[config.mk]
export PLATFORM = asap7
export DESIGN_NAME = uart_rx_flat
export DESIGN_NICKNAME = d
export VERILOG_FILES = /design/src/rtl/uart_pkg.sv /design/src/rtl/uart_rx_if.sv /design/src/rtl/uart_rx_sync.sv /design/src/rtl/uart_rx.sv /design/src/flat_wrapper.sv
export SDC_FILE = /design/constraint.sdc
export NUM_CORES = 1
export LEC_CHECK = 0
export ABC_AREA = 1
export BUFFER_PORTS_ARGS = -buffer_cell BUFx2_ASAP7_75t_R
export CORE_AREA = 1 1 13.4 8.7
export CORNER = WC
export CTS_CLUSTER_SIZE = 10
export DETAILED_ROUTE_END_ITERATION = 10
export DIE_AREA = 0 0 14.4 9.7
export PLACE_DENSITY = 0.52
export SLEW_MARGIN = 20
export SYNTH_ARGS = -nofsm -noshare
export SYNTH_HDL_FRONTEND = slang
export SYNTH_SLANG_ARGS = --single-unit
[constraint.sdc]
# times in ps, capacitances in fF
create_clock -name clk -period 390 [get_ports clk]
set_input_delay 39 -clock clk [delete_from_list [all_inputs] [get_ports clk]]
set_output_delay 39 -clock clk [all_outputs]
set_load 3 [all_outputs]
[src/rtl/uart_pkg.sv]
// Shared UART definitions: FSM state encodings and frame geometry.
// Used by uart_rx; uart_tx pulls the same constants so both ends agree.
package uart_pkg;

    // Default bit period in system clock cycles.
    localparam int DEFAULT_BIT_CLK = 87;

    // Payload bits per 8N1 frame.
    localparam int DATA_BITS = 8;

    // Index of the last payload bit (width matches the 3-bit bit index).
    localparam logic [2:0] LAST_BIT_IDX = 3'(DATA_BITS - 1);

    // Receiver/transmitter FSM states.
    typedef enum logic [2:0] {
        IDLE      = 3'd0,
        START     = 3'd1,
        DATA      = 3'd2,
        STOP      = 3'd3,
        WAIT_HIGH = 3'd4
    } uart_state_e;

    // Mid-bit sample point of the start bit for a given bit period.
    function automatic int half_bit(input int bit_clk);
        return (bit_clk - 1) / 2;
    endfunction

endpackage

[src/rtl/uart_rx_if.sv]
// Consumer-side handshake of the UART receiver: byte holding register,
// valid/ack pair and the one-cycle status pulses.
interface uart_rx_if;
    import uart_pkg::*;

    logic [DATA_BITS-1:0] rxdata;
    logic                 rx_valid;
    logic                 rx_ack;
    logic                 frame_err;
    logic                 overrun;
    logic                 busy;

    // Receiver drives data and status, samples the ack.
    modport master (
        output rxdata,
        output rx_valid,
        output frame_err,
        output overrun,
        output busy,
        input  rx_ack
    );

    // Byte consumer (command parser, loopback) side.
    modport slave (
        input  rxdata,
        input  rx_valid,
        input  frame_err,
        input  overrun,
        input  busy,
        output rx_ack
    );

endinterface

[src/rtl/uart_rx_sync.sv]
// Two-flop synchronizer for the asynchronous serial line. The reset value
// is a parameter so an idle-high line does not look like a start bit
// coming out of reset.
module uart_rx_sync #(
    parameter logic RST_VAL = 1'b1
) (
    input  logic clk,
    input  logic rst,
    input  logic d_i,
    output logic q_o
);

    logic meta_q;
    logic sync_q;

    // Two-stage metastability filter.
    always_ff @(posedge clk or posedge rst) begin
        if (rst) begin
            meta_q <= RST_VAL;
            sync_q <= RST_VAL;
        end else begin
            meta_q <= d_i;
            sync_q <= meta_q;
        end
    end

    assign q_o = sync_q;

endmodule

[src/rtl/uart_rx.sv]
// 8N1 UART receiver. Samples the synchronized line mid-bit, assembles bytes
// LSB-first and hands them over through a valid/ack holding register.
// Stop-bit errors raise frame_err; a byte finishing while the previous one
// is still unacknowledged raises overrun and is dropped.
module uart_rx
    import uart_pkg::*;
#(
    parameter int BIT_CLK = DEFAULT_BIT_CLK
) (
    input  logic       clk,
    input  logic       rst,
    input  logic       rxd,
    uart_rx_if.master  bus
);

    localparam int HALF  = half_bit(BIT_CLK);
    localparam int CNT_W = $clog2(BIT_CLK);

    localparam logic [CNT_W-1:0] CNT_HALF = CNT_W'(HALF);
    localparam logic [CNT_W-1:0] CNT_LAST = CNT_W'(BIT_CLK - 1);

    logic                 rxd_s;

    uart_state_e          state_q;
    logic [CNT_W-1:0]     cnt_q;
    logic [2:0]           idx_q;
    logic [DATA_BITS-1:0] shift_q;
    logic [DATA_BITS-1:0] rxdata_q;
    logic                 rx_valid_q;
    logic                 frame_err_q;
    logic                 overrun_q;
    logic                 busy_q;

    logic                 accept_d;
    logic                 ack_clr_d;

    uart_rx_sync #(.RST_VAL(1'b1)) u_sync (
        .clk (clk),
        .rst (rst),
        .d_i (rxd),
        .q_o (rxd_s)
    );

    // Holding register can take a new byte when empty or being drained now.
    always_comb begin
        accept_d  = !rx_valid_q || bus.rx_ack;
        ack_clr_d = rx_valid_q && bus.rx_ack;
    end

    // Frame FSM with registered data, handshake and status outputs.
    always_ff @(posedge clk or posedge rst) begin
        if (rst) begin
            state_q     <= IDLE;
            cnt_q       <= '0;
            idx_q       <= '0;
            shift_q     <= '0;
            rxdata_q    <= '0;
            rx_valid_q  <= 1'b0;
            frame_err_q <= 1'b0;
            overrun_q   <= 1'b0;
            busy_q      <= 1'b0;
        end else begin
            frame_err_q <= 1'b0;
            overrun_q   <= 1'b0;

            // A delivery later in this block overrides the clear.
            if (ack_clr_d)
                rx_valid_q <= 1'b0;

            case (state_q)
                IDLE: begin
                    cnt_q <= '0;
                    if (!rxd_s) begin
                        state_q <= START;
                        busy_q  <= 1'b1;
                    end
                end

                // Re-check the start bit at its middle to reject glitches.
                START: begin
                    if (cnt_q == CNT_HALF) begin
                        cnt_q <= '0;
                        idx_q <= '0;
                        if (!rxd_s) begin
                            state_q <= DATA;
                        end else begin
                            state_q <= IDLE;
                            busy_q  <= 1'b0;
                        end
                    end else begin
                        cnt_q <= cnt_q + 1'b1;
                    end
                end

                // One full bit period after the start mid-point lands mid-bit.
                DATA: begin
                    if (cnt_q == CNT_LAST) begin
                        cnt_q          <= '0;
                        shift_q[idx_q] <= rxd_s;
                        idx_q          <= idx_q + 3'd1;
                        if (idx_q == LAST_BIT_IDX)
                            state_q <= STOP;
                    end else begin
                        cnt_q <= cnt_q + 1'b1;
                    end
                end

                // Return to IDLE right after the stop sample so a
                // back-to-back start bit is still caught.
                STOP: begin
                    if (cnt_q == CNT_LAST) begin
                        cnt_q <= '0;
                        if (rxd_s) begin
                            state_q <= IDLE;
                            busy_q  <= 1'b0;
                            if (accept_d) begin
                                rxdata_q   <= shift_q;
                                rx_valid_q <= 1'b1;
                            end else begin
                                overrun_q  <= 1'b1;
                            end
                        end else begin
                            frame_err_q <= 1'b1;
                            state_q     <= WAIT_HIGH;
                        end
                    end else begin
                        cnt_q <= cnt_q + 1'b1;
                    end
                end

                // A held-low line (break) must not retrigger START.
                WAIT_HIGH: begin
                    cnt_q <= '0;
                    if (rxd_s) begin
                        state_q <= IDLE;
                        busy_q  <= 1'b0;
                    end
                end

                default: begin
                    state_q <= IDLE;
                    cnt_q   <= '0;
                    idx_q   <= '0;
                    busy_q  <= 1'b0;
                end
            endcase
        end
    end

    assign bus.rxdata    = rxdata_q;
    assign bus.rx_valid  = rx_valid_q;
    assign bus.frame_err = frame_err_q;
    assign bus.overrun   = overrun_q;
    assign bus.busy      = busy_q;

endmodule

[src/flat_wrapper.sv]
// flat-port wrapper written by rule: the top's interface ports become plain ports
module uart_rx_flat import uart_pkg::*;
#(
    parameter int BIT_CLK = DEFAULT_BIT_CLK
)
  (clk, rst, rxd, bus_rxdata, bus_rx_valid, bus_frame_err, bus_overrun, bus_busy, bus_rx_ack);
  uart_rx_if bus_i ();
  input  logic clk;
  input  logic rst;
  input  logic rxd;
  output wire logic [$bits(bus_i.rxdata)-1:0] bus_rxdata;
  output wire logic [$bits(bus_i.rx_valid)-1:0] bus_rx_valid;
  output wire logic [$bits(bus_i.frame_err)-1:0] bus_frame_err;
  output wire logic [$bits(bus_i.overrun)-1:0] bus_overrun;
  output wire logic [$bits(bus_i.busy)-1:0] bus_busy;
  input wire logic [$bits(bus_i.rx_ack)-1:0] bus_rx_ack;
  assign bus_rxdata = bus_i.rxdata;
  assign bus_rx_valid = bus_i.rx_valid;
  assign bus_frame_err = bus_i.frame_err;
  assign bus_overrun = bus_i.overrun;
  assign bus_busy = bus_i.busy;
  assign bus_i.rx_ack = bus_rx_ack;
  uart_rx #(.BIT_CLK(BIT_CLK)) u_core (.clk(clk), .rst(rst), .rxd(rxd), .bus(bus_i));
endmodule
==> summary.txt, run 1 <==
Power
  – Peak supply drop: approximately 2.1 mV
  – Reg power frac: around 28%
  – Power density over the cells: ~7000 mW/mm2
  – Sw frac: about 45%
  – Final Power: about 0.26 mW
  – LEAKAGE: 372 nW
  – Sw power: 0.119 mW
  – Internal: ~0.15 mW
  – Part of the power in combinational logic: around 54%
  – Clock power frac: 18.2%

Worst setup path
  – Worst Path Arrival: ~430 ps
  – R2r endpoint: u_core.idx_q[1]
  – Reg2reg start: u_core.state_q[0]
  – Crit-path max FO: 4
  – End point of the critical path: u_core.idx_q[1]
  – CP required: between 400 and 500 ps
  – Crit Path Class: register to register
  – CP endpoint kind: register
  – CP startpoint kind: register
  – CP startpoint: u_core.state_q[0]
  – Worst R2R Setup Slack: 9 ps
  – Cells on worst reg2reg path: 8

Synth
  – Largest area contributor in the netlist: DFFASRHQNx1
  – Primary FF master, synth: DFFASRHQNx1
  – Post-synth cell types: 26
  – Seq cells post-synth: 35
  – Most instantiated cells after synthesis: INVx1 (41), NAND2x1 (36), DFFASRHQNx1 (35)
  – Post-synth ARST share: between 90% and 100%
  – Synth top area cells: DFFASRHQNx1 (42%), NAND2x1 (10%), NAND3x1 (8.1%)
  – Synth top area share: 42.0%
  – Ys Warns: 1
  – Synth Cell Area: around 32 um2
  – Post-synthesis sequential area ratio: between 40% and 50%
  – Gate count of the mapped netlist: about 230
  – Count leader, synth: INVx1
  – Syn Area/Cell: between 0.1 and 0.15 um2

Clock network
  – Clock latency on the worst-skew pair: around 79 ps
  – Num Clock Sinks: 35
  – H-Tree Depth: 2
  – Clock tree root driver cell: BUFx4
  – Bufs on Longest Clock Path: 2
  – CTS tree: done
  – Worst-path clk slew: about 33 ps
  – Total CTS buffers: 5

Worst hold path
  – Hold Path Class: primary input to register
  – Hold path start: rxd

Floorplan
  – Num rows: 28
  – Core area: a little over 90 um2
  – IO Count: 16
  – Chip height: around 9.7 um
  – Die width: 14.4 um
  – Effective utilization at floorplan: about a third
  – Die Area: 140 um2

GRT
  – GR Util M2: 12.8%
  – GRT Total Usage: under 10%
  – Via count of the first global-routing pass: approximately 1.8k
  – First-pass GRT wire length: between 800 and 900 um
  – GR Util M3: 7.79%
  – Pin count of the biggest net entering global routing: 24
  – Global-route M4 utilization: approximately 2.0%
  – GRT Max-Usage Layer: M2
  – Grt ovf: 0

STA
  – Slew Limit Fails: 0
  – Final Hold Vio Count: 0
  – Final Cycle Share: between 90% and 100%
  – Final setup margin: about 8.7 ps
  – Slew headroom: approximately 46%
  – Final worst path period need: between 300 and 400 ps
  – RSZ-0062 raised after global routing: true
  – Endpoints failing setup: 0
  – Maximum clock rate: approximately 2.6 GHz
  – Worst Tran Pin Value: 172 ps
  – Setup skew after layout: between 5 and 6 ps

Placed design
  – DP Worst Slack: between 2 and 3 ps
  – Post-detail-place hpwl: around 410 um
  – Routability congestion estimate: roughly 0.51
  – Buffers on Ports: 15

Route
  – Post-Route WL: about 530 um
  – Wire per inst: about 1.4 um
  – DRC viols: 0
  – Iteration-0 DRC Markers: 20
  – Via Count: 2017
  – Final ANT Viol Nets: 0
  – Vias/cell: 5.48
  – Drt first pass iters: 3

Cells and area
  – Diode count: 0
  – Syn-to-layout area delta: 22.1%
  – Share of layout cells above drive strength 1: 28.2%
  – Register Area: 13.3 um2
  – Nets@finish: between 300 and 400
  – Fill cells: 504
  – Multi-input logic area: 15.6 um2

Run status
  – Status: finished clean

Job
  – MaxCap Viol Count: 0
==> cells in the final DEF (no fill, tap or decap) <==
| cell type | Yosys | layout |
|---|---|---|
| NAND3x1 | 16 | 16 |
| AND4x1 | 2 | 2 |
| AND3x4 | 3 | 3 |
| AND2x2 | 10 | 10 |
| OAI21x1 | 15 | 15 |
| BUFx6f | 1 | 3 |
| INVx3 | 1 | 2 |
| INVx4 | 1 | 1 |
| BUFx4 | 0 | 5 |
| NAND2x2 | 4 | 6 |
| NOR2x2 | 6 | 6 |
| AND3x1 | 7 | 7 |
| OR2x2 | 1 | 1 |
| NAND2x1 | 36 | 34 |
| INVx1 | 41 | 39 |
| BUFx2 | 1 | 40 |
| AO21x1 | 10 | 10 |
| XNOR2x2 | 1 | 1 |
| DFFASRHQNx1 | 35 | 35 |
| AOI21x1 | 10 | 10 |
| TIEHIx1 | 1 | 35 |
| NOR3x1 | 2 | 2 |
| INVx2 | 3 | 5 |
| NOR2x1 | 18 | 18 |
| BUFx3 | 2 | 5 |
| AO32x1 | 1 | 1 |
==> area by class of cell <==
type / instances / share of cell area, %
tie cells: 35 / 3.97
inverters: 46 / 5.59
clock buffers: 6 / 1.51
flip-flops and latches: 35 / 34.4
well taps: 56 / 4.23
repair buffers: 47 / 9.63
multi-input cells: 142 / 40.5
clock inverters: 1 / 0.189
==> through the flow <==
stage               instances  cell area, um2  hold WS, ps  setup TNS, ps  util, %
floorplan                 263            33.1         20.1              0        -
global placement          351            37.0         45.8              0     39.6
detailed placement        351            37.0         45.9              0     39.6
CTS                       363            38.1         7.31              0     40.7
global route              368            38.6         3.68          -14.6     41.3
finish                    368            38.6         9.17              0     41.3
==> critical path, cell delays in order (launching register included) <==
cell and delay, ps:
DFFASRHQNx1 124, INVx3 27, AND3x4 44, BUFx2 35, NOR2x1 25, NAND2x2 29, NOR2x2 28, NAND2x1 18
NAND2x1 18
==> how the worst min path moves through the flow <==
stage,end,cells after the start
after floorplan,u_core.u_sync.meta_q,0
after global placement,u_core.u_sync.meta_q,1
after detailed placement,u_core.u_sync.meta_q,1
after CTS,u_core.u_sync.meta_q,3
after global routing,u_core.u_sync.meta_q,3
final,u_core.u_sync.meta_q,3
==> per-layer routing <==
| layer | up-vias | part of all wire (%) | wire length, um |
|---|---|---|---|
| M7 | - | 0 | 0 |
| M6 | 0 | 0 | 0 |
| M5 | 0 | 2.5 | 13 |
| M4 | 14 | 6.1 | 32 |
| M3 | 53 | 41 | 216 |
| M2 | 1116 | 50 | 266 |
| M1 | 834 | - | - |
==> flip-flops by register name (all words and copies together) (netlist names) <==
name / count
u_core.idx_q: 3
u_core.bus.rx_valid: 1
u_core.bus.frame_err: 1
u_core.state_q: 3
u_core.bus.rxdata: 8
u_core.shift_q: 8
u_core.bus.overrun: 1
u_core.cnt_q: 7
u_core.u_sync.q_o: 1
u_core.u_sync.meta_q: 1
u_core.bus.busy: 1
==> power groups by stage <==
stage / registers [mW] / logic [mW] / clock network (mW)
final: 0.0750 / 0.142 / 0.0482
after global routing: 0.0754 / 0.150 / 0.0525
after CTS: 0.0753 / 0.137 / 0.0497
after detailed placement: 0.0768 / 0.136 / 0
after global placement: 0.0768 / 0.135 / 0
after floorplan: 0.0802 / 0.100 / 0
==> cells by family after synthesis <==
logic type	count (synthesis)	synth area share [%]
DFF	35	42.0
xor gates and xnor gates	1	0.507
buffers and inverters	51	8.81
and+or+nand+nor	105	36.2
AOI/OAI and AO/OA	36	12.4
other	1	0.138
==> what timing repair did <==
item / in CTS / in global routing
endpoints found under the hold margin: 13 / 0
endpoints found under the setup margin: 5 / 18
hold buffers: 4 / 0
setup buffers: 1 / 5
resized for setup: 0 / 5
pin swaps: 0 / 14
No activity file was read; power rests on OpenSTA's default activity.
==> run 2: changes to the inputs <==
--- a/config.mk
+++ b/config.mk
@@ -12,6 +12,7 @@
 export CTS_CLUSTER_SIZE = 10
 export DETAILED_ROUTE_END_ITERATION = 10
 export DIE_AREA = 0 0 14.4 9.7
+export GPL_TIMING_DRIVEN = 0
 export PLACE_DENSITY = 0.52
 export SLEW_MARGIN = 20
 export SYNTH_ARGS = -nofsm -noshare
==> constraint.sdc (replaced) <==
# times in ps, capacitances in fF
create_clock -name clk -period 489 [get_ports clk]
set_input_delay 48.9 -clock clk [delete_from_list [all_inputs] [get_ports clk]]
set_output_delay 48.9 -clock clk [all_outputs]
set_load 3 [all_outputs]
==> run 2 against run 1 <==
Compared with the run above:
- highest routed layer unchanged
- sequential power shrank 16%
- clock power about the same
- register-to-register slack improved by 73 ps
- largest cell class unchanged
- design area down 3.2%
- critical endpoint is now u_core.state_q[0]
==> summary.txt, run 2 (synthesis gave the netlist of run 1 again) <==
Floorplan
  – Effective utilization at floorplan: roughly a third
  – Num rows: 28
  – Die width: 14.4 um
  – Core area: between 90 and 100 um2
  – Die Area: between 100 and 150 um2
  – IO Count: 16
  – Chip height: approximately 9.7 um

Cells and area
  – Share of layout cells above drive strength 1: between 20 and 25%
  – Nets@finish: between 200 and 300
  – Most frequent cells in the layout: INVx1 (40), NAND2x1 (36), DFFASRHQNx1 (35), TIEHIx1 (35), BUFx2 (19)
  – Most common cell after layout, fill and taps aside: INVx1
  – Diode count: 0
  – Syn-to-layout area delta: 18.2%
  – Non-filler instance count after layout: ~350

STA
  – RSZ-0062 raised after global routing: false
  – Worst Tran Pin Value: 122 ps
  – Slew Limit Fails: 0
  – Maximum clock rate: 2.46 GHz
  – Slew headroom: approximately three fifths
  – Final setup margin: ~82 ps
  – Final worst path period need: 407 ps
  – Final Hold Vio Count: 0
  – Hold slack: around 3.3 ps
  – Setup skew after layout: 4.99 ps
  – Setup TNS: 0 ps
  – Final Cycle Share: between 80 and 90%
  – Endpoints failing setup: 0

Worst setup path
  – Worst path most repeated cell: OAI21x1
  – Worst path bufs/invs: 0
  – CP startpoint kind: register
  – Worst-path cell chain: NOR2x2, NAND2x1, OAI21x1, NAND2x2, OR2x2, OAI21x1
  – CP endpoint kind: register
  – Worst Path Arrival: ~460 ps
  – Slowest CP cell: DFFASRHQNx1
  – Crit Path Class: register to register
  – Slowest Stage Delay on Critical Path: roughly 130 ps
  – CP top delay family: simple AND/OR/NAND/NOR gates
  – CP required: roughly 540 ps
  – Crit-path max FO: 9

Route
  – DRC viols: 0
  – M3 WL: 189 um
  – Detail Route M4 WL: slightly below 30 um
  – Post-Route WL: ~490 um
  – Drt first pass iters: 2
  – Via Count: just under 2k
  – Iteration-0 DRC Markers: 6
  – M2 WL: 265 um
  – Wire per inst: about 1.4 um
  – Final ANT Viol Nets: 0
  – Vias/cell: approximately 5.6

Clock network
  – Clock latency on the worst-skew pair: just under 80 ps
  – Clock tree root driver cell: BUFx4
  – CTS tree: done
  – H-Tree Depth: 2
  – Worst-path clk slew: about 33 ps
  – Total CTS buffers: 5
  – Bufs on Longest Clock Path: 2
  – Num Clock Sinks: 35

Placed design
  – DP Worst Slack: just over 80 ps
  – Placed Cells: ~340
  – Post-detail-place hpwl: 395 um
  – Buffers on Ports: 15
  – Routability congestion estimate: between 0.4 and 0.5

Power
  – LEAKAGE: 362 nW
  – Sw frac: ~44%
  – Peak supply drop: about 1.5 mV
  – Internal: around 0.11 mW
  – Power density over the cells: roughly 5400 mW/mm2
  – Sw power: just under 0.09 mW
  – Part of the power in combinational logic: 44.5%
  – Reg power frac: 31.5%
  – Final Power: 0.201 mW
  – Clock power frac: 24.0%

Run status
  – Status: finished clean

GRT
  – Grt ovf: 0
  – GRT Total Usage: roughly 4.7%
  – Pin count of the biggest net entering global routing: 15
  – Via count of the first global-routing pass: 1767
  – First-pass GRT wire length: roughly 840 um

Job
  – MaxCap Viol Count: 0

Worst hold path
  – Hold Path Class: primary input to async pin
-- run 2: path summary, 6_finish.rpt --
path,cells after the start,from,to,slack (ps)
min in group clk,3,bus_rx_ack,u_core.bus.rx_valid,8
max,6,u_core.cnt_q[0],u_core.state_q[0],82
min reg2reg,1,u_core.u_sync.meta_q,u_core.u_sync.q_o,68
min,3,rst,u_core.bus.rxdata[7],3
max in group asynchronous,4,rst,u_core.u_sync.q_o,384
max reg2reg,6,u_core.cnt_q[0],u_core.state_q[0],82
-- run 2: routing by layer --
layer	vias to the layer above	share of wire, %	track usage (%)
M6	0	0	0
M5	0	2.0	1.45
M7	-	0	0
M2	1082	54	12.9
M4	12	5.9	1.91
M1	790	-	-
M3	57	38	7.00
-- run 2: area by class of cell --
type,instances,area [um2]
buffer,5,0.656
clock buffer,7,0.889
fill,485,56.1
inverter,46,2.14
multi-input combinational,142,15.5
sequential,35,13.3
tap,56,1.63
tie,35,1.53
timing repair buffer,20,1.72
-- run 2: power by group through the flow --
stage | clock [mW] | sequential, mW | combinational, mW
floorplan | 0 | 0.0640 | 0.0798
global placement | 0 | 0.0648 | 0.0892
detailed placement | 0 | 0.0648 | 0.0900
CTS | 0.0497 | 0.0634 | 0.0905
global route | 0.0518 | 0.0640 | 0.0954
finish | 0.0483 | 0.0633 | 0.0894
-- run 2: timing repair --
| action | CTS | global route |
|---|---|---|
| setup buffers | 0 | 0 |
| gates resized for setup | 0 | 0 |
| endpoints found under the hold margin | 8 | 0 |
| endpoints found under the setup margin | 0 | 0 |
| hold buffers | 3 | 0 |
-- run 2: worst min-delay path, stage by stage --
cell and delay (ps):
BUFx2 23, BUFx2 27, INVx2 30
-- run 2: through the flow --
step | instance area [um2] | utilization [%]
final | 37.4 | 40.0
after detailed placement | 36.3 | 38.8
after global placement | 35.8 | 38.3
after global routing | 37.4 | 40.0
after CTS | 37.4 | 40.0
after floorplan | 33.1 | -
==> run 3: changes to the inputs <==
==> constraint.sdc (replaced) <==
# times in ps, capacitances in fF
create_clock -name clk -period 410 [get_ports clk]
set_input_delay 41 -clock clk [delete_from_list [all_inputs] [get_ports clk]]
set_output_delay 41 -clock clk [all_outputs]
set_load 3 [all_outputs]
==> run 3 against run 2 <==
Compared with the run above:
- sequential power up 13%
- critical path depth unchanged
- clock-buffer cell count unchanged
- maximum frequency up 3.8%
- via count up 1.2%
- setup slack worse by 64 ps
- clock power up 19%
- hold slack better by 7.1 ps
- sequential share of layout area down 0.68 points
- critical path type unchanged
==> summary.txt, run 3 (synthesis gave the netlist of run 1 again) <==
STA
  – Final Cycle Share: a little over nine tenths
  – Slew headroom: around 70%
  – RSZ-0062 raised after global routing: false
  – Setup TNS: 0 ps
  – Worst Tran Pin Value: slightly below 100 ps
  – Maximum clock rate: ~2.5 GHz
  – Setup skew after layout: between 5 and 6 ps
  – Hold slack: ~10 ps
  – Final worst path period need: a little under 400 ps
  – Final Hold Vio Count: 0
  – Slew Limit Fails: 0
  – Endpoints failing setup: 0

GRT
  – GR Util M2: between 10% and 20%
  – First-pass GRT wire length: 843 um
  – GR Util M3: slightly above 7%
  – GRT Total Usage: between 4 and 5%
  – Global-route M4 utilization: under 10%
  – Pin count of the biggest net entering global routing: 15
  – Grt ovf: 0
  – GRT Max-Usage Layer: M2
  – Via count of the first global-routing pass: 1777

Placed design
  – Post-detail-place hpwl: a little under 400 um
  – Routability congestion estimate: about 0.5
  – Buffers on Ports: 15

Route
  – DRC viols: 0
  – Iteration-0 DRC Markers: 11
  – Final ANT Viol Nets: 0
  – Post-Route WL: around 500 um
  – Wire per inst: about 1.4 um
  – Drt first pass iters: 2
  – Vias/cell: 5.57
  – Via Count: between 1.5k and 2k

Power
  – Power density over the cells: 6430 mW/mm2
  – Peak supply drop: 1.81 mV
  – LEAKAGE: approximately 380 nW
  – Final Power: 0.245 mW

Clock network
  – Worst-path clk slew: 32 ps
  – Clock latency on the worst-skew pair: roughly 80 ps
  – H-Tree Depth: 2
  – Bufs on Longest Clock Path: 2
  – Clock tree root driver cell: BUFx4
  – CTS tree: done
  – Total CTS buffers: 5
  – Num Clock Sinks: 35

Job
  – MaxCap Viol Count: 0

Worst setup path
  – Crit Path Class: register to register
  – Crit-path max FO: 9
  – Worst Path Arrival: 443 ps
  – CP startpoint kind: register
  – CP required: 460 ps
  – CP endpoint kind: register

Floorplan
  – Num rows: 28
  – Die Area: between 100 and 150 um2
  – Core area: 93.5 um2
  – Effective utilization at floorplan: around a third
  – IO Count: 16
  – Die width: approximately 14 um
  – Chip height: around 9.7 um

Cells and area
  – Diode count: 0
  – Syn-to-layout area delta: 20.5%
  – Share of layout cells above drive strength 1: about a quarter
  – Most common cell after layout, fill and taps aside: INVx1
  – Most frequent cells in the layout: INVx1 (40), NAND2x1 (36), DFFASRHQNx1 (35), TIEHIx1 (35), BUFx2 (23)
  – Nets@finish: 301

Run status
  – Status: finished clean

Worst hold path
  – Hold Path Class: primary input to register
[run 3: worst max-delay path, stage by stage (launching register included)]
cell	delay (ps)
DFFASRHQNx1	126
NOR2x2	33
NAND2x1	30
OAI21x1	58
NAND2x2	46
OR2x2	51
OAI21x1	19
[run 3: cell type report]
| class | count | area (um2) |
|---|---|---|
| buffer | 5 | 0.656 |
| clock buffer | 7 | 0.889 |
| fill | 496 | 55.4 |
| inverter | 46 | 2.14 |
| multi-input combinational | 142 | 15.5 |
| sequential | 35 | 13.3 |
| tap | 56 | 1.63 |
| tie | 35 | 1.53 |
| timing repair buffer | 27 | 2.45 |
[run 3: repair_timing]
item                                    in CTS  in global routing
setup buffers                                0                  5
hold buffers                                 5                  0
resized for setup                            0                  0
endpoints found under the setup margin       0                 16
hold endpoints to repair                     9                  0
[run 3: worst paths after layout]
| path | start | to | slack [ps] | cells after the start |
|---|---|---|---|---|
| worst min-delay path | rxd | u_core.u_sync.meta_q | 10 | 3 |
| min in group asynchronous | rst | u_core.bus.rxdata[7] | 22 | 4 |
| worst max-delay path | u_core.cnt_q[1] | u_core.state_q[0] | 18 | 6 |
| max in group asynchronous | rst | u_core.u_sync.q_o | 285 | 5 |
| worst min register to register | u_core.u_sync.meta_q | u_core.u_sync.q_o | 68 | 1 |
| worst max register to register | u_core.cnt_q[1] | u_core.state_q[0] | 18 | 6 |
[run 3: power by group]
group | internal (mW) | leakage, nW | total [mW] | switching [mW]
logic | 0.0417 | 283 | 0.116 | 0.0739
clock network | 0.0316 | 15.8 | 0.0577 | 0.0261
registers | 0.0646 | 77.3 | 0.0715 | 0.00680
[run 3: metrics by stage]
| step | worst slack [ps] | area (um2) | utilization [%] | std cells |
|---|---|---|---|---|
| detailed placement | 2.49 | 36.3 | 38.8 | 336 |
| CTS | 0.428 | 37.5 | 40.1 | 348 |
| finish | 17.8 | 38.1 | 40.8 | 353 |
| floorplan | 30.3 | 33.1 | - | 263 |
| global route | 2.57 | 38.1 | 40.8 | 353 |
| global placement | 2.43 | 35.8 | 38.3 | 334 |
[run 3: metal layers]
| layer | vias up | routed length (um) |
|---|---|---|
| M1 | 804 | - |
| M2 | 1102 | 273 |
| M3 | 47 | 194 |
| M4 | 12 | 24 |
| M5 | 0 | 9 |
| M6 | 0 | 0 |
| M7 | - | 0 |
